Note: the PDK is modified. The flow below ran on IHP SG13G2 with a modified .lib file, in which the cells' delays, pin capacitances and power were randomly rescaled. The results are therefore not those of the original IHP SG13G2. The other PDK files (.lef, .gds, wire RC) are unchanged.

## src/rtl/sumador_q22_pkg.sv

```systemverilog
// Shared widths, saturation limit and operand/sum types for the Q3.2 adder.
package sumador_q22_pkg;

    localparam int unsigned OPW   = 5;
    localparam int unsigned SUMW  = 6;
    localparam int unsigned FRACW = 2;

    localparam logic [SUMW-1:0] SAT_MAX = 6'd31;

    typedef logic [OPW-1:0]  opnd_t;
    typedef logic [SUMW-1:0] sum_t;

endpackage

```

## src/rtl/sumador_q22_fa.sv

```systemverilog
// One-bit full adder cell used to build the ripple-carry operand adder.
module sumador_q22_fa (
    input  logic i_a,
    input  logic i_b,
    input  logic i_cin,
    output logic o_s,
    output logic o_cout
);

    logic w_p;

    assign w_p    = i_a ^ i_b;
    assign o_s    = w_p ^ i_cin;
    assign o_cout = (i_a & i_b) | (i_cin & w_p);

endmodule

```

## src/rtl/sumador_q22.sv

```systemverilog
// Unsigned Q3.2 + Q3.2 -> Q4.2 adder with a sticky overflow flag.
// Define SUMADORQ22_SAT_EN to clamp the sum output to 31 on overflow.
module sumador_q22
    import sumador_q22_pkg::*;
(
    input  logic       clk,
    input  logic       rst_n,
    input  logic       ena,
    input  logic [7:0] ui_in,
    input  logic [7:0] uio_in,
    output logic [7:0] uo_out,
    output logic [7:0] uio_out,
    output logic [7:0] uio_oe
);

    opnd_t          w_a;
    opnd_t          w_b;
    logic [OPW:0]   w_carry;
    opnd_t          w_bits;
    sum_t           w_sum;
    sum_t           w_sum_out;
    logic           w_ovf;
    logic           w_unused;
    logic           r_sticky;

    assign w_a = ui_in[OPW-1:0];
    assign w_b = uio_in[OPW-1:0];

    assign w_carry[0] = 1'b0;

    for (genvar gi = 0; gi < OPW; gi++) begin : g_ripple
        sumador_q22_fa u_fa (
            .i_a    (w_a[gi]),
            .i_b    (w_b[gi]),
            .i_cin  (w_carry[gi]),
            .o_s    (w_bits[gi]),
            .o_cout (w_carry[gi+1])
        );
    end

    // Final carry-out is the Q4.2 integer MSB and doubles as the overflow bit.
    assign w_sum = {w_carry[OPW], w_bits};
    assign w_ovf = w_sum[SUMW-1];

`ifdef SUMADORQ22_SAT_EN
    assign w_sum_out = w_ovf ? SAT_MAX : w_sum;
`else
    assign w_sum_out = w_sum;
`endif

    always_ff @(posedge clk or negedge rst_n) begin
        if (!rst_n) begin
            r_sticky <= 1'b0;
        end else if (ena && w_ovf) begin
            r_sticky <= 1'b1;
        end
    end

    assign uo_out  = {r_sticky, w_ovf, w_sum_out};
    assign uio_out = 8'h00;
    assign uio_oe  = 8'h00;

    assign w_unused = &{ui_in[7:OPW], uio_in[7:OPW], 1'b0};

endmodule

```

## config.mk

```make
export PLATFORM = ihp-sg13g2
export DESIGN_NAME = sumador_q22
export DESIGN_NICKNAME = d
export VERILOG_FILES = /design/src/rtl/sumador_q22_pkg.sv /design/src/rtl/sumador_q22_fa.sv /design/src/rtl/sumador_q22.sv
export SDC_FILE = /design/constraint.sdc
export NUM_CORES = 1
export LEC_CHECK = 0
export BUFFER_PORTS_ARGS = -buffer_cell sg13g2_buf_1
export CORE_AREA = 25 25 88 91
export CTS_CLUSTER_SIZE = 5
export DETAILED_ROUTE_END_ITERATION = 10
export DIE_AREA = 0 0 113 116
export LIB_FILES = /design/modified/sg13g2_stdcell_typ_1p20V_25C.lib
export PLACE_DENSITY_LB_ADDON = 0.25
export SLEW_MARGIN = 40
export SYNTH_ARGS = -nofsm -noshare
export SYNTH_HDL_FRONTEND = slang
export SYNTH_SLANG_ARGS = --single-unit
```

## constraint.sdc

```tcl
create_clock -name clk -period 1.3 [get_ports clk]
set_input_delay 0.26 -clock clk [delete_from_list [all_inputs] [get_ports clk]]
set_output_delay 0.26 -clock clk [all_outputs]
set_load 0.02 [all_outputs]
```

## ihp-sg13g2_excerpts/config.mk

```make
# Some lines of ihp-sg13g2/config.mk
# A value set with ?= is a default, which the design's own settings replace.
export DONT_USE_CELLS += \
sg13g2_lgcp_1 \
sg13g2_sighold \
sg13g2_slgcp_1 \
sg13g2_dfrbp_2
export IO_PLACER_V ?= Metal2
export IO_PLACER_H ?= Metal3
export CORE_MARGIN ?= 17.5
export PLACE_DENSITY ?= 0.65
export MIN_ROUTING_LAYER    ?= Metal2
export MAX_ROUTING_LAYER    ?= Metal5
```

## ihp-sg13g2_excerpts/tech.lef

```lef
# Some lines of ihp-sg13g2/lef/sg13g2_tech.lef
LAYER Metal1
  TYPE ROUTING ;
  DIRECTION HORIZONTAL ;
  PITCH 0.42 ;
  WIDTH 0.16 ;
END Metal1
LAYER Metal2
  TYPE ROUTING ;
  DIRECTION VERTICAL ;
  PITCH 0.48 ;
  WIDTH 0.20 ;
END Metal2
LAYER Metal3
  TYPE ROUTING ;
  DIRECTION HORIZONTAL ;
  PITCH 0.42 ;
  WIDTH 0.20 ;
END Metal3
LAYER Metal4
  TYPE ROUTING ;
  DIRECTION VERTICAL ;
  PITCH 0.48 ;
  WIDTH 0.20 ;
END Metal4
LAYER Metal5
  TYPE ROUTING ;
  DIRECTION HORIZONTAL ;
  PITCH 0.42 ;
  WIDTH 0.20 ;
END Metal5
# Some lines of ihp-sg13g2/lef/sg13g2_stdcell.lef
SITE CoreSite
  CLASS CORE ;
  SIZE 0.48 BY 3.78 ;
END CoreSite
```

## ihp-sg13g2_excerpts/setRC.tcl

```tcl
# Some lines of ihp-sg13g2/setRC.tcl
# kohm/um and pF/um, for estimates until the routed wires are extracted.
set_layer_rc -layer Metal2 -resistance 2.53519E-03 -capacitance 1.69121E-04
set_layer_rc -layer Metal3 -resistance 1.54329E-03 -capacitance 1.82832E-04
set_layer_rc -layer Metal4 -resistance 6.31424E-04 -capacitance 1.66454E-04
set_layer_rc -layer Metal5 -resistance 6.84051E-04 -capacitance 8.57431E-05
set_wire_rc -signal -resistance 2.07259E-03 -capacitance 1.73072E-04
set_wire_rc -clock -resistance 2.48603E-03 -capacitance 1.44812E-04
```

## ihp-sg13g2_excerpts/modified/cells.lib

```liberty
/* modified .lib (not the original values) */
/* An excerpt, not the whole library; the values are the modified ones that the flow read. Cells:
   for some kinds of gate, the type with the most total area after synthesis (run 1). Some cells of
   the worst setup path after synthesis (run 1) are included. Some of that path's arcs have their
   delay table, with only the index points near the path's slews and loads. Where several tables fit
   an arc's edges, the slowest sets its delay; tables that set no delay on this path are left out.
   The other tables are samples, cut to their first index points. Other cells, attributes and tables
   are omitted. */
/* /design/modified/sg13g2_stdcell_typ_1p20V_25C.lib (modified) */
library (sg13g2_stdcell_typ_1p20V_25C) {
  delay_model : table_lookup;
  capacitive_load_unit (1,pf);
  leakage_power_unit : "1pW";
  time_unit : "1ns";
  voltage_unit : "1V";
  input_threshold_pct_fall : 50;
  input_threshold_pct_rise : 50;
  nom_voltage : 1.2;
  output_threshold_pct_fall : 50;
  output_threshold_pct_rise : 50;
  slew_lower_threshold_pct_fall : 20;
  slew_lower_threshold_pct_rise : 20;
  slew_upper_threshold_pct_fall : 80;
  slew_upper_threshold_pct_rise : 80;
  power_lut_template (POWER_7x7ds1) {
    variable_1 : input_transition_time;
    variable_2 : total_output_net_capacitance;
  }
  lu_table_template (TIMING_DELAY_7x7ds1) {
    variable_1 : input_net_transition;
    variable_2 : total_output_net_capacitance;
  }
  cell (sg13g2_a22oi_1) {
    area : 10.8486;
    cell_leakage_power : 99.9828;
    pin (Y) {
      direction : "output";
      function : "!((A1*A2)+(B1*B2))";
      max_capacitance : 0.3;
      timing () {
        related_pin : "A2";
        timing_sense : negative_unate;
        timing_type : combinational;
        when : "(A1 * B1)";
        cell_rise (TIMING_DELAY_7x7ds1) {
          index_1 ("0.0186, 0.0966");
          index_2 ("0.001, 0.0234");
          values ( \
            "0.042974, 0.134519", \
            "0.064006, 0.158166" \
          );
        }
      }
    }
    pin (A1) {
      direction : "input";
      capacitance : 0.00344501;
    }
    pin (A2) {
      direction : "input";
      capacitance : 0.00343622;
    }
    pin (B1) {
      direction : "input";
      capacitance : 0.00337204;
    }
    pin (B2) {
      direction : "input";
      capacitance : 0.00334708;
    }
  }
  cell (sg13g2_and2_2) {
    area : 10.8864;
    cell_leakage_power : 119.882;
    pin (X) {
      direction : "output";
      function : "(A*B)";
      max_capacitance : 0.6;
      timing () {
        related_pin : "A";
        timing_sense : positive_unate;
        timing_type : combinational;
        cell_rise (TIMING_DELAY_7x7ds1) {
          index_1 ("0.0186, 0.0966");
          index_2 ("0.001, 0.0468, 0.078");
          values ( \
            "0.0804391, 0.156709, 0.199838", \
            "0.116073, 0.193168, 0.236296" \
          );
        }
      }
    }
    pin (A) {
      direction : "input";
      capacitance : 0.00342716;
    }
    pin (B) {
      direction : "input";
      capacitance : 0.00344685;
    }
  }
  cell (sg13g2_buf_1) {
    area : 7.2576;
    cell_leakage_power : 65.087;
    pin (X) {
      direction : "output";
      function : "A";
      max_capacitance : 0.3;
      timing () {
        related_pin : "A";
        timing_sense : positive_unate;
        timing_type : combinational;
        cell_rise (TIMING_DELAY_7x7ds1) {
          index_1 ("0.0186, 0.0966");
          index_2 ("0.001, 0.0234");
          values ( \
            "0.0357846, 0.0830268", \
            "0.0597415, 0.107444" \
          );
        }
      }
      internal_power () {
        related_pin : "A";
        rise_power (POWER_7x7ds1) {
          index_1 ("0.0186, 0.0966");
          index_2 ("0.001, 0.0234, 0.039");
          values ( \
            "0.00725731, 0.00777801, 0.00776464", \
            "0.00691267, 0.00733947, 0.00743701" \
          );
        }
      }
    }
    pin (A) {
      direction : "input";
      capacitance : 0.00291977;
    }
  }
  cell (sg13g2_dfrbpq_1) {
    area : 48.9888;
    cell_leakage_power : 367.572;
    pin (Q) {
      direction : "output";
      function : "IQ";
      max_capacitance : 0.3;
      timing () {
        related_pin : "CLK";
        timing_sense : non_unate;
        timing_type : rising_edge;
        cell_rise (TIMING_DELAY_7x7ds1) {
          index_1 ("0.0186, 0.0966");
          index_2 ("0.001, 0.0234, 0.039");
          values ( \
            "0.200079, 0.283592, 0.339036", \
            "0.24817, 0.332419, 0.388012" \
          );
        }
      }
    }
    pin (CLK) {
      direction : "input";
      capacitance : 0.00279738;
    }
    pin (D) {
      direction : "input";
      capacitance : 0.00143382;
    }
    pin (RESET_B) {
      direction : "input";
      capacitance : 0.00513753;
    }
    ff (IQ,IQN) {
      clear : "RESET_B'";
      clocked_on : "CLK";
      next_state : "D";
    }
  }
  cell (sg13g2_nand2_1) {
    area : 7.2576;
    cell_leakage_power : 52.8096;
    pin (Y) {
      direction : "output";
      function : "!(A*B)";
      max_capacitance : 0.3;
      internal_power () {
        related_pin : "B";
        rise_power (POWER_7x7ds1) {
          index_1 ("0.0186, 0.0966, 0.174");
          index_2 ("0.001, 0.0234, 0.039");
          values ( \
            "0.00214833, 0.00231082, 0.00228364", \
            "0.00198032, 0.00216089, 0.00216662", \
            "0.00210844, 0.00209298, 0.00213385" \
          );
        }
      }
    }
    pin (A) {
      direction : "input";
      capacitance : 0.00291479;
    }
    pin (B) {
      direction : "input";
      capacitance : 0.0030079;
    }
  }
  cell (sg13g2_nand2_2) {
    area : 10.8864;
    pin (Y) {
      direction : "output";
      function : "!(A*B)";
      max_capacitance : 0.6;
      timing () {
        related_pin : "B";
        timing_sense : negative_unate;
        timing_type : combinational;
        cell_fall (TIMING_DELAY_7x7ds1) {
          index_1 ("0.0186, 0.0966, 0.174");
          index_2 ("0.001, 0.0468");
          values ( \
            "0.0291796, 0.115871", \
            "0.0498993, 0.148033", \
            "0.0615319, 0.175482" \
          );
        }
      }
    }
    pin (A) {
      direction : "input";
      capacitance : 0.00564754;
    }
    pin (B) {
      direction : "input";
      capacitance : 0.00577026;
    }
  }
  cell (sg13g2_nor2_1) {
    area : 7.2576;
    cell_leakage_power : 87.8989;
    pin (Y) {
      direction : "output";
      function : "!(A+B)";
      max_capacitance : 0.3;
      timing () {
        related_pin : "A";
        timing_sense : negative_unate;
        timing_type : combinational;
        cell_rise (TIMING_DELAY_7x7ds1) {
          index_1 ("0.0186, 0.0966");
          index_2 ("0.001, 0.0234, 0.039");
          values ( \
            "0.0511764, 0.210959, 0.320489", \
            "0.0800449, 0.248929, 0.358828" \
          );
        }
      }
    }
    pin (A) {
      direction : "input";
      capacitance : 0.0026758;
    }
    pin (B) {
      direction : "input";
      capacitance : 0.00256877;
    }
  }
  cell (sg13g2_o21ai_1) {
    area : 9.072;
    cell_leakage_power : 93.7136;
    pin (Y) {
      direction : "output";
      function : "!((A1+A2)*B1)";
      max_capacitance : 0.3;
      timing () {
        related_pin : "A1";
        timing_sense : negative_unate;
        timing_type : combinational;
        cell_rise (TIMING_DELAY_7x7ds1) {
          index_1 ("0.0186, 0.0966");
          index_2 ("0.001, 0.0234");
          values ( \
            "0.0741941, 0.248226", \
            "0.105837, 0.284196" \
          );
        }
      }
    }
    pin (A1) {
      direction : "input";
      capacitance : 0.00404586;
    }
    pin (A2) {
      direction : "input";
      capacitance : 0.00400872;
    }
    pin (B1) {
      direction : "input";
      capacitance : 0.00385156;
    }
  }
  cell (sg13g2_or3_2) {
    area : 14.5152;
    cell_leakage_power : 136.308;
    pin (X) {
      direction : "output";
      function : "(A+B+C)";
      max_capacitance : 0.6;
      timing () {
        related_pin : "A";
        timing_sense : positive_unate;
        timing_type : combinational;
        cell_rise (TIMING_DELAY_7x7ds1) {
          index_1 ("0.0186, 0.0966, 0.174");
          index_2 ("0.001, 0.0468, 0.078");
          values ( \
            "0.0610643, 0.121463, 0.157483", \
            "0.0969609, 0.157939, 0.193855", \
            "0.122679, 0.185321, 0.221133" \
          );
        }
      }
    }
    pin (A) {
      direction : "input";
      capacitance : 0.00245641;
    }
    pin (B) {
      direction : "input";
      capacitance : 0.00239546;
    }
    pin (C) {
      direction : "input";
      capacitance : 0.00227687;
    }
  }
  cell (sg13g2_tielo) {
    area : 7.2576;
    cell_leakage_power : 51.4847;
    pin (L_LO) {
      direction : "output";
      function : "0";
    }
  }
  cell (sg13g2_xnor2_1) {
    area : 14.5152;
    cell_leakage_power : 116.86;
    pin (Y) {
      direction : "output";
      function : "!(A^B)";
      max_capacitance : 0.3;
      timing () {
        related_pin : "A";
        timing_sense : positive_unate;
        timing_type : combinational;
        when : "B";
        cell_rise (TIMING_DELAY_7x7ds1) {
          index_1 ("0.0966, 0.174, 0.3294");
          index_2 ("0.001, 0.0234");
          values ( \
            "0.134044, 0.223006", \
            "0.161385, 0.251781", \
            "0.200903, 0.294155" \
          );
        }
      }
      internal_power () {
        related_pin : "B";
        rise_power (POWER_7x7ds1) {
          index_1 ("0.0186, 0.0966, 0.174");
          index_2 ("0.001, 0.0234, 0.039");
          values ( \
            "0.0104206, 0.0103773, 0.0101409", \
            "0.00997889, 0.0101854, 0.0101352", \
            "0.0099862, 0.0102037, 0.0101316" \
          );
        }
      }
    }
    pin (A) {
      direction : "input";
      capacitance : 0.00725211;
    }
    pin (B) {
      direction : "input";
      capacitance : 0.00656392;
    }
  }
}
```

(results with the modified .lib)
**The excerpt's cells in the synthesized netlist (run 1)**

Instances and area:

| cell | number | area (µm²) |
|---|---|---|
| buf_1 | 24 | 174.2 |
| xnor2_1 | 6 | 87.1 |
| nand2_1 | 8 | 58.1 |
| dfrbpq_1 | 1 | 49.0 |
| a22oi_1 | 3 | 32.5 |
| o21ai_1 | 2 | 18.1 |
| nor2_1 | 2 | 14.5 |
| or3_2 | 1 | 14.5 |
| and2_2 | 1 | 10.9 |
| nand2_2 | 1 | 10.9 |
| tielo | 1 | 7.3 |
| other types (5) | 7 | 88.9 |
| total | 57 | 566.0 |

**Worst setup path after synthesis (run 1), arc by arc**

No wires, ideal clock.

- Path type: input port to output port
- Input arrival: 0.2600 ns

Arcs:

| cell | pins | transitions | input slew (ns) | load (pF) | arc delay (ns) |
|---|---|---|---|---|---|
| a22oi_1 | A2 to Y | fall to rise | 0.0000 | 0.0051 | 0.0547 |
| or3_2 | A to X | rise to rise | 0.0564 | 0.0130 | 0.0943 |
| nand2_2 | B to Y | rise to fall | 0.0348 | 0.0111 | 0.0532 |
| o21ai_1 | A1 to Y | fall to rise | 0.0441 | 0.0073 | 0.1339 |
| xnor2_1 | A to Y | rise to rise | 0.1212 | 0.0030 | 0.1506 |
| buf_1 | A to X | rise to rise | 0.0890 | 0.0200 | 0.0978 |

- Data arrival time: 0.8444 ns
- Required time: 1.0400 ns
- Path slack: 0.1956 ns

(results with the modified .lib)
==> impl_metrics.env, run 1 <==
export IMPL_comb_power_mw=0.125
export IMPL_nets=89
export IMPL_viasPerCell=3.94
export IMPL_min_path_type="register to register"
export IMPL_firstDrtPassIters=3
export IMPL_clk_latency_ns=0
export IMPL_finClkSkew_ns=0
export IMPL_layout_drive_gt1_share_pct=7.35
export IMPL_layout_common_cells="buf_1 (19), tielo (16), nand2_1 (8)"
export IMPL_synth_seq_cells=1
export IMPL_maxSlewViolCount=0
export IMPL_port_buffers=20
export IMPL_yosysWarnings=1
export IMPL_slowest_stage="xnor2_1"
export IMPL_worstSetupStartpointType="primary input"
export IMPL_dr_total_vias=268
export IMPL_grt_ovfl_total=0
export IMPL_arrival_ns=0.93
export IMPL_grt_usage_pct=1.60
export IMPL_hpwl_um=1530
export IMPL_total_power_mw=0.170
export IMPL_relSlewSlack_pct=95.1
export IMPL_critPathTopFamily="compound AO/OA/AOI/OAI gates"
export IMPL_yosys_area_share_simple_pct=25.0
export IMPL_power_leader="combinational logic"
export IMPL_start_util_pct=14.1
export IMPL_wire_per_inst_um=23.7
export IMPL_setup_tns_ns=0
export IMPL_io_pin_count=43
export IMPL_antenna_found_initial=0
export IMPL_coreArea_mm2=0.00401
export IMPL_cts_hold_buf=0
export IMPL_slowest_delay_ns=0.15
export IMPL_die_area_mm2=0.0131
export IMPL_synth_area_mux_share_pct=0
export IMPL_syn_inst=57
export IMPL_taps=0
export IMPL_diodes=0
export IMPL_synthXorXnorAreaFrac_pct=23.1
export IMPL_hold_violations=0
export IMPL_synth_top_area_share_pct=30.8
export IMPL_cp_max_fo=3
export IMPL_routabilityCongestion=0.496
export IMPL_swShare_pct=45.9
export IMPL_power_switching_mw=0.0779
export IMPL_layout_setup_ws_ns=0.105
export IMPL_postRouteWirelength_um=1610
export IMPL_crit_chain="buf_1, a22oi_1, or3_2, nand2_2, o21ai_1, xnor2_1, buf_2"
export IMPL_path_buf_inv=2
export IMPL_syn_avg_cell_area_um2=9.93
export IMPL_pre_cts_ws_ns=0.0674
export IMPL_worst_ir_drop_vdd_v=0.000332
export IMPL_seqPwrFrac_pct=26.0
export IMPL_worstMarginPinSlew_ns=0.124
export IMPL_fill_cells=323
export IMPL_required_ns=1.04
export IMPL_dp_cells=68
export IMPL_timing_final_crit_period_ns=1.19
export IMPL_rows=17
export IMPL_areaGrowthSynthToFinish_pct=14.4
export IMPL_synth_area_top_cells="buf_1 (31%), xnor2_1 (15%), nand2_1 (10%)"
export IMPL_power_frac_comb_pct=73.9
export IMPL_p_per_area_mw_per_mm2=262
export IMPL_p_leak_nw=182
export IMPL_synth_area_leader_cell="buf_1"
export IMPL_drv_cap=0
export IMPL_synth_compound_area_share_pct=11.2
export IMPL_final_common_cell="buf_1"
export IMPL_cp_end_kind="output pin"
export IMPL_fmax_mhz=837
export IMPL_finalSetupViolCount=0
export IMPL_fin_cells=68
export IMPL_largest_reg_flops=1
export IMPL_rsz0062_at_grt="no"
export IMPL_die_x_um=113
export IMPL_drt_initial_drc_count=6
export IMPL_clk_pin_slew_ns=0
export IMPL_top_regs="r_sticky x1"
export IMPL_outcome="finished clean"
export IMPL_internal_power_mw=0.0917
export IMPL_postRouteAntennaNets=0
export IMPL_grt_start_max_net_pins=6
export IMPL_seq_area_frac_synth_pct=8.66
export IMPL_grt_pass1_wl_um=2300
export IMPL_grt_pass1_vias=287
export IMPL_pg_seq_mw=0.0442
export IMPL_regMostFlops="r_sticky"
export IMPL_dieHeight_um=116
export IMPL_drc=0
export IMPL_synthDistinctLibCells=16
export IMPL_synth_comb_area_leader="buffers and inverters"
export IMPL_syn_cell_area_um2=566
export IMPL_finalCritPeriodShare_pct=91.9
export IMPL_drv_fanout=0
export IMPL_path_class="primary input to output pin"
## repair_timing
item                                    CTS  global route
endpoints found under the setup margin    0             1
setup buffers                             0             0
resized for setup                         0             1
## cells in the mapped netlist
master    count
nor2_1        2
xnor2_1       6
and2_2        1
xor2_1        3
a22oi_1       3
o21ai_1       2
dfrbpq_1      1
or2_1         1
nor2_2        1
nand2_2       1
tielo         1
a21o_1        1
or3_1         1
nand2_1       8
buf_1        24
or3_2         1
## worst paths after layout
path / cells after the start / slack, ns / from / end
min: 1 / 0.31 / r_sticky$_DFFE_PN0P_ / r_sticky$_DFFE_PN0P_
max in group asynchronous: 1 / 0.84 / rst_n / r_sticky$_DFFE_PN0P_
min reg2reg: 1 / 0.31 / r_sticky$_DFFE_PN0P_ / r_sticky$_DFFE_PN0P_
max reg2reg: 1 / 0.87 / r_sticky$_DFFE_PN0P_ / r_sticky$_DFFE_PN0P_
min in group asynchronous: 1 / 0.43 / rst_n / r_sticky$_DFFE_PN0P_
max: 7 / 0.11 / ui_in[1] / uo_out[4]
## power groups by stage
stage	combinational, mW	sequential [mW]	clock [mW]
global placement	0.124	0.0442	0
CTS	0.125	0.0442	0
detailed placement	0.124	0.0442	0
floorplan	0.108	0.0442	0
global route	0.139	0.0442	0
## cell families after synthesis
group	after synthesis
AOI/OAI and AO/OA	6
xor gates and xnor gates	9
buffers and inverters	24
DFF	1
other	1
and+or+nand+nor	16
## final cells by class
| cell class | count | area (um2) | share of cell area [%] |
|---|---|---|---|
| repair buffers | 20 | 147 | 22.7 |
| flip-flops and latches | 1 | 49.0 | 7.56 |
| tie cells | 16 | 116 | 17.9 |
| multi-input cells | 31 | 336 | 51.8 |
## routing by layer
layer / GRT usage [%] / part of all wire (%) / vias to the layer above / routed length (um)
Metal5: 0 / 0 / - / 0
Metal4: 0 / 0 / 0 / 0
Metal3: 2.16 / 38 / 0 / 621
Metal2: 4.50 / 61 / 104 / 991
Metal1: - / - / 164 / -
## metrics by stage
step	hold WS, ns	util (%)	area (um2)
3_3_place_gp	0.308	16.1	646
3_5_place_dp	0.312	16.1	646
4_1_cts	0.312	16.1	646
6_report	0.308	16.2	648
5_1_grt	0.326	16.2	648
2_1_floorplan	0.299	-	675
Power figures use the tool's default switching activity.
==> inputs of run 2 (changes only) <==
ABC_AREA = 1   (was unset)
BUFFER_PORTS_ARGS = -buffer_cell sg13g2_buf_2   (was -buffer_cell sg13g2_buf_1)
MAX_ROUTING_LAYER = Metal4   (was unset)
(results with the modified .lib)
==> run 2 against run 1 <==
Compared with the run above:
- combinational power is essentially flat
- die area is the same
- global-route usage grew 0.38 points
- sequential cell count is the same
- maximum frequency grew 2.7%
- power grew 1.3%
- final cell count grew 1.5%
- first-iteration DRC count grew 17%
- synthesized cell count grew 1.8%
- wire length shrank 5.8%
- highest routed layer unchanged
==> impl_metrics.env, run 2 <==
export IMPL_metal3_length_um=796
export IMPL_p_per_area_mw_per_mm2=260
export IMPL_required_ns=1.04
export IMPL_min_path_type="register to register"
export IMPL_grt_usage_pct=1.99
export IMPL_rows=17
export IMPL_routabilityCongestion=0.647
export IMPL_dieHeight_um=116
export IMPL_fmax_mhz=860
export IMPL_synth_top_area_share_pct=31.9
export IMPL_internal_power_mw=0.0964
export IMPL_areaGrowthSynthToFinish_pct=21.3
export IMPL_start_util_pct=13.6
export IMPL_yosysWarnings=1
export IMPL_regMostFlops="r_sticky"
export IMPL_viasPerCell=3.72
export IMPL_setup_tns_ns=0
export IMPL_layout_setup_ws_ns=0.137
export IMPL_drt_metal2_wl_um=723
export IMPL_antenna_found_initial=0
export IMPL_final_common_cell="buf_2"
export IMPL_synth_flop_cell="dfrbpq_1"
export IMPL_swShare_pct=43.9
export IMPL_r2r_slack_ns=0.87
export IMPL_worstSetupStartpointType="primary input"
export IMPL_syn_cell_area_um2=546
export IMPL_clk_latency_ns=0
export IMPL_firstDrtPassIters=2
export IMPL_grt_pass1_vias=293
export IMPL_drc=0
export IMPL_finalSetupViolCount=0
export IMPL_hold_violations=0
export IMPL_path_buf_inv=2
export IMPL_total_power_mw=0.172
export IMPL_synth_seq_cells=1
export IMPL_slowest_stage="nor2b_2"
export IMPL_layout_common_cells="buf_2 (20), tielo (16), nand2_2 (10)"
export IMPL_crit_chain="buf_2, nand2_2, nor2b_2, nand2_2, nand2_2, nand2_2, nand2_2, xor2_1, buf_2"
export IMPL_path_class="primary input to output pin"
export IMPL_die_area_mm2=0.0131
export IMPL_pre_cts_ws_ns=0.129
export IMPL_hpwl_um=1480
export IMPL_top_layer="Metal3"
export IMPL_cp_max_fo=2
export IMPL_syn_avg_cell_area_um2=9.42
export IMPL_seqPwrFrac_pct=25.7
export IMPL_r2r_start="r_sticky$_DFFE_PN0P_"
export IMPL_io_pin_count=43
export IMPL_critPathTopFamily="simple AND/OR/NAND/NOR gates"
export IMPL_timing_final_crit_period_ns=1.16
export IMPL_die_x_um=113
export IMPL_synth_top_cells_by_count="buf_1 (24), nand2_2 (10), inv_1 (5), nand2_1 (5), xor2_1 (4)"
export IMPL_slowest_delay_ns=0.15
export IMPL_synth_most_common_cell="buf_1"
export IMPL_synth_area_leader_cell="buf_1"
export IMPL_dr_total_vias=257
export IMPL_finalCritPeriodShare_pct=89.5
export IMPL_hold_end="r_sticky$_DFFE_PN0P_"
export IMPL_grt_ovfl_total=0
export IMPL_power_switching_mw=0.0755
export IMPL_taps=0
export IMPL_comb_power_mw=0.128
export IMPL_clk_pin_slew_ns=0
export IMPL_drv_cap=0
export IMPL_wire_per_inst_um=22.0
export IMPL_whs_path_depth=2
export IMPL_drv_fanout=0
export IMPL_maxSlewViolCount=0
export IMPL_cts_hold_buf=0
export IMPL_diodes=0
export IMPL_syn_inst=58
export IMPL_rsz0062_at_grt="no"
export IMPL_arrival_ns=0.90
export IMPL_startpoint="uio_in[2]"
export IMPL_worst_ir_drop_vdd_v=0.000800
export IMPL_layout_drive_gt1_share_pct=47.8
export IMPL_cts_resized=0
export IMPL_largest_reg_flops=1
export IMPL_reg2reg_to="r_sticky$_DFFE_PN0P_"
export IMPL_seq_area_frac_synth_pct=8.97
export IMPL_cp_end_kind="output pin"
export IMPL_p_leak_nw=183
export IMPL_coreArea_mm2=0.00401
export IMPL_postRouteWirelength_um=1520
export IMPL_grt_start_max_net_pins=4
export IMPL_finish_utilization_pct=16.5
export IMPL_worst_hold_startpoint="r_sticky$_DFFE_PN0P_"
export IMPL_nets=90
export IMPL_reg2reg_depth=2
export IMPL_wl_metal4_um=0
export IMPL_outcome="finished clean"
export IMPL_cts_setup_buffers=0
export IMPL_grt_pass1_wl_um=2080
export IMPL_top_regs="r_sticky x1"
export IMPL_worstMarginPinSlew_ns=0.192
export IMPL_crit_top_cell="nand2_2"
export IMPL_drt_initial_drc_count=7
export IMPL_postRouteAntennaNets=0
export IMPL_synth_area_top_cells="buf_1 (32%), nand2_2 (20%), xor2_1 (11%)"
export IMPL_relSlewSlack_pct=92.4
export IMPL_finClkSkew_ns=0
export IMPL_power_frac_comb_pct=74.2
export IMPL_port_buffers=20
export IMPL_synthDistinctLibCells=12
export IMPL_power_leader="combinational logic"
export IMPL_pg_seq_mw=0.0442
[run 2: cell types whose count changed in the layout (fill, tap and decap cells not counted), moves of 2 or more]
cell     previous run  this run
buf_1              19         0
buf_2               1        20
nand2_2             1        10
inv_1               0         5
xnor2_1             6         2
a22oi_1             3         0
nand2_1             8         5
o21ai_1             2         0
[run 2: how the worst max path moves through the flow]
stage | to | slack [ns] | cells past startpoint
after floorplan | uo_out[4] | 0.23 | 8
after global placement | uo_out[4] | 0.15 | 9
after detailed placement | uo_out[4] | 0.13 | 9
after CTS | uo_out[4] | 0.13 | 9
after global routing | uo_out[4] | 0.06 | 9
final | uo_out[4] | 0.14 | 9
[run 2: power groups by stage]
stage	Sequential [mW]	Combinational (mW)	Clock, mW
2_1_floorplan	0.0442	0.104	0
3_3_place_gp	0.0442	0.127	0
3_5_place_dp	0.0442	0.128	0
4_1_cts	0.0442	0.128	0
5_1_grt	0.0442	0.140	0
[run 2: layer usage]
metal | vias up | track usage (%)
Metal1 | 152 | -
Metal2 | 105 | 3.09
Metal3 | 0 | 2.69
Metal4 | 0 | 0
Metal5 | - | -
[run 2: worst register-to-register path, stage delays in order (launching register included)]
cell      delay (ns)
dfrbpq_1        0.21
inv_1           0.04
nand2_2         0.04
[run 2: cell families (layout without fill, tap and decap cells)]
kind of cell | count (synthesis) | after routing | share of synthesized area [%]
DFF | 1 | 1 | 8.97
xor gates and xnor gates | 6 | 6 | 15.9
and+or+nand+nor | 19 | 19 | 32.9
AOI/OAI and AO/OA | 1 | 1 | 2.66
other | 1 | 16 | 1.33
buffers and inverters | 30 | 26 | 38.2
[run 2: layout make-up]
cell class,instances,area (um2)
multi-input cells,26,281
flip-flops and latches,1,49.0
repair buffers,20,181
fillers,313,3350
tie cells,16,116
inverters,6,34.5
[run 2: metrics by stage]
stage / hold slack [ns] / std cells / instance area (um2)
after global routing: 0.358 / 69 / 662
after global placement: 0.334 / 69 / 662
final: 0.330 / 69 / 662
after CTS: 0.336 / 69 / 662
after floorplan: 0.318 / 73 / 655
after detailed placement: 0.333 / 69 / 662
==> inputs of run 3 (changes only) <==
clock period = 1 ns   (was 1.3 ns; I/O delays follow)
(results with the modified .lib)
==> run 3 against run 2 <==
Compared with the run above:
- first-iteration DRC count is 86% lower
- die area stayed put
- critical path depth is the same
- highest routed layer unchanged
- sequential power is 30% higher
- largest power group unchanged
- critical endpoint unchanged
- final cell count rose by 22%
- worst setup slack got worse by 0.13 ns
- worst hold slack hardly changed
- power increased by 48%
- register-to-register slack got worse by 0.30 ns
- sequential cell count did not move
- sequential share of layout area decreased by 1.4 points
- clock skew unchanged
==> impl_metrics.env, run 3 (synthesis gave the netlist of run 2 again) <==
export IMPL_outcome="finished clean"
export IMPL_arrival_ns=0.79
export IMPL_clk_pin_slew_ns=0
export IMPL_postRouteAntennaNets=0
export IMPL_reg2reg_to="r_sticky$_DFFE_PN0P_"
export IMPL_path_class="primary input to output pin"
export IMPL_grt_usage_pct=2.02
export IMPL_min_path_type="register to register"
export IMPL_hpwl_um=1500
export IMPL_r2r_slack_ns=0.57
export IMPL_finalCritPeriodShare_pct=99.2
export IMPL_finClkSkew_ns=0
export IMPL_rsz0062_at_grt="yes"
export IMPL_slowest_delay_ns=0.13
export IMPL_whs_ns=0.330
export IMPL_swShare_pct=41.5
export IMPL_port_buffers=20
export IMPL_cp_num_cells=9
export IMPL_worst_ir_drop_vdd_v=0.00114
export IMPL_power_leader="combinational logic"
export IMPL_top_regs="r_sticky x1"
export IMPL_critPathTopFamily="simple AND/OR/NAND/NOR gates"
export IMPL_worstSetupStartpointType="primary input"
export IMPL_internal_power_mw=0.148
export IMPL_regMostFlops="r_sticky"
export IMPL_rows=17
export IMPL_final_common_cell="buf_2"
export IMPL_hold_violations=0
export IMPL_postRouteWirelength_um=1640
export IMPL_timing_final_crit_period_ns=0.992
export IMPL_crit_top_cell="nand2_2"
export IMPL_required_ns=0.80
export IMPL_layout_common_cells="buf_2 (18), tielo (16), buf_1 (15)"
export IMPL_path_buf_inv=2
export IMPL_cp_end_kind="output pin"
export IMPL_wire_per_inst_um=19.5
export IMPL_endpoint="uo_out[4]"
export IMPL_areaGrowthSynthToFinish_pct=49.5
export IMPL_slowest_stage="nor2b_2"
export IMPL_largest_reg_flops=1
export IMPL_nets=105
export IMPL_maxSlewViolCount=0
export IMPL_antenna_found_initial=0
export IMPL_dr_total_vias=284
export IMPL_diodes=0
export IMPL_layout_drive_gt1_share_pct=46.4
export IMPL_dieHeight_um=116
export IMPL_worstMarginPinSlew_ns=0.192
export IMPL_grt_pass1_vias=307
export IMPL_r2r_start="r_sticky$_DFFE_PN0P_"
export IMPL_reg2reg_depth=2
export IMPL_drv_fanout=0
export IMPL_comb_power_mw=0.196
export IMPL_seqPwrFrac_pct=22.6
export IMPL_viasPerCell=3.38
export IMPL_cp_max_fo=2
export IMPL_coreArea_mm2=0.00401
export IMPL_crit_chain="buf_8, nand2_2, nor2b_2, nand2_2, nand2_2, nand2_2, nand2_2, xor2_1, buf_2"
export IMPL_finish_utilization_pct=20.4
export IMPL_startpoint="uio_in[2]"
export IMPL_grt_start_max_net_pins=4
export IMPL_grt_ovfl_total=0
export IMPL_routabilityCongestion=0.642
export IMPL_clk_latency_ns=0
export IMPL_start_util_pct=13.6
export IMPL_relSlewSlack_pct=92.3
export IMPL_pg_seq_mw=0.0574
export IMPL_taps=0
export IMPL_fmax_mhz=1010
export IMPL_drv_cap=0
export IMPL_io_pin_count=43
export IMPL_drt_initial_drc_count=1
export IMPL_finalSetupViolCount=0
export IMPL_grt_pass1_wl_um=2100
export IMPL_die_area_mm2=0.0131
export IMPL_drc=0
export IMPL_p_per_area_mw_per_mm2=311
export IMPL_firstDrtPassIters=2
export IMPL_power_frac_comb_pct=77.3
export IMPL_power_switching_mw=0.105
export IMPL_p_leak_nw=177
export IMPL_die_x_um=113
run 3: cell types whose count changed in the layout (fill, tap and decap cells not counted):
cell,change
nand2_2,+3
buf_8,+2
inv_2,+3
buf_2,-2
inv_1,-3
buf_1,+15
nand2_1,-3
run 3: worst min path at each step:
stage                                    start                   end  slack, ns  cells past startpoint
final                     r_sticky$_DFFE_PN0P_  r_sticky$_DFFE_PN0P_       0.33                      2
after global routing      r_sticky$_DFFE_PN0P_  r_sticky$_DFFE_PN0P_       0.36                      2
after CTS                 r_sticky$_DFFE_PN0P_  r_sticky$_DFFE_PN0P_       0.34                      2
after detailed placement  r_sticky$_DFFE_PN0P_  r_sticky$_DFFE_PN0P_       0.33                      2
after global placement    r_sticky$_DFFE_PN0P_  r_sticky$_DFFE_PN0P_       0.33                      2
after floorplan                            ena  r_sticky$_DFFE_PN0P_       0.29                      2
run 3: final cells by class:
class / instances / area [um2]
fillers: 303 / 3190
repair buffers: 35 / 319
multi-input cells: 26 / 292
tie cells: 16 / 116
flip-flops and latches: 1 / 49.0
inverters: 6 / 39.9
run 3: what timing repair did:
item | CTS | global route
resized for setup | 3 | 5
setup buffers | 7 | 2
cloned | 0 | 0
endpoints found under the setup margin | 2 | 5
hold endpoints to repair | 0 | 0
hold buffers | 0 | 0
pin swaps | 4 | 3
run 3: layer usage:
metal	vias to the layer above	track usage, %	wire, um
Metal5	-	-	0
Metal3	0	2.66	809
Metal1	181	-	-
Metal4	0	0	0
Metal2	103	3.23	827
run 3: power by group through the flow:
stage / logic [mW] / registers (mW) / clock network (mW)
after floorplan: 0.135 / 0.0575 / 0
after global placement: 0.176 / 0.0574 / 0
after detailed placement: 0.177 / 0.0574 / 0
after CTS: 0.189 / 0.0574 / 0
after global routing: 0.213 / 0.0574 / 0
run 3: worst register-to-register path, delay by kind of cell (launching register included):
kind,cells,stage delay (ns)
flip-flops,1,0.20
buffers and inverters,1,0.04
AND/OR/NAND/NOR,1,0.04
run 3: through the flow:
stage	std cells	worst slack, ns	total power [mW]	setup TNS, ns	instance area (um2)
floorplan	73	0.0496	0.193	0	655
global placement	76	0.0000394	0.233	0	713
detailed placement	76	-0.00532	0.235	-0.00606	713
CTS	83	0.00216	0.247	0	784
global route	84	-0.0425	0.270	-0.139	816
finish	84	0.00846	0.254	0	816
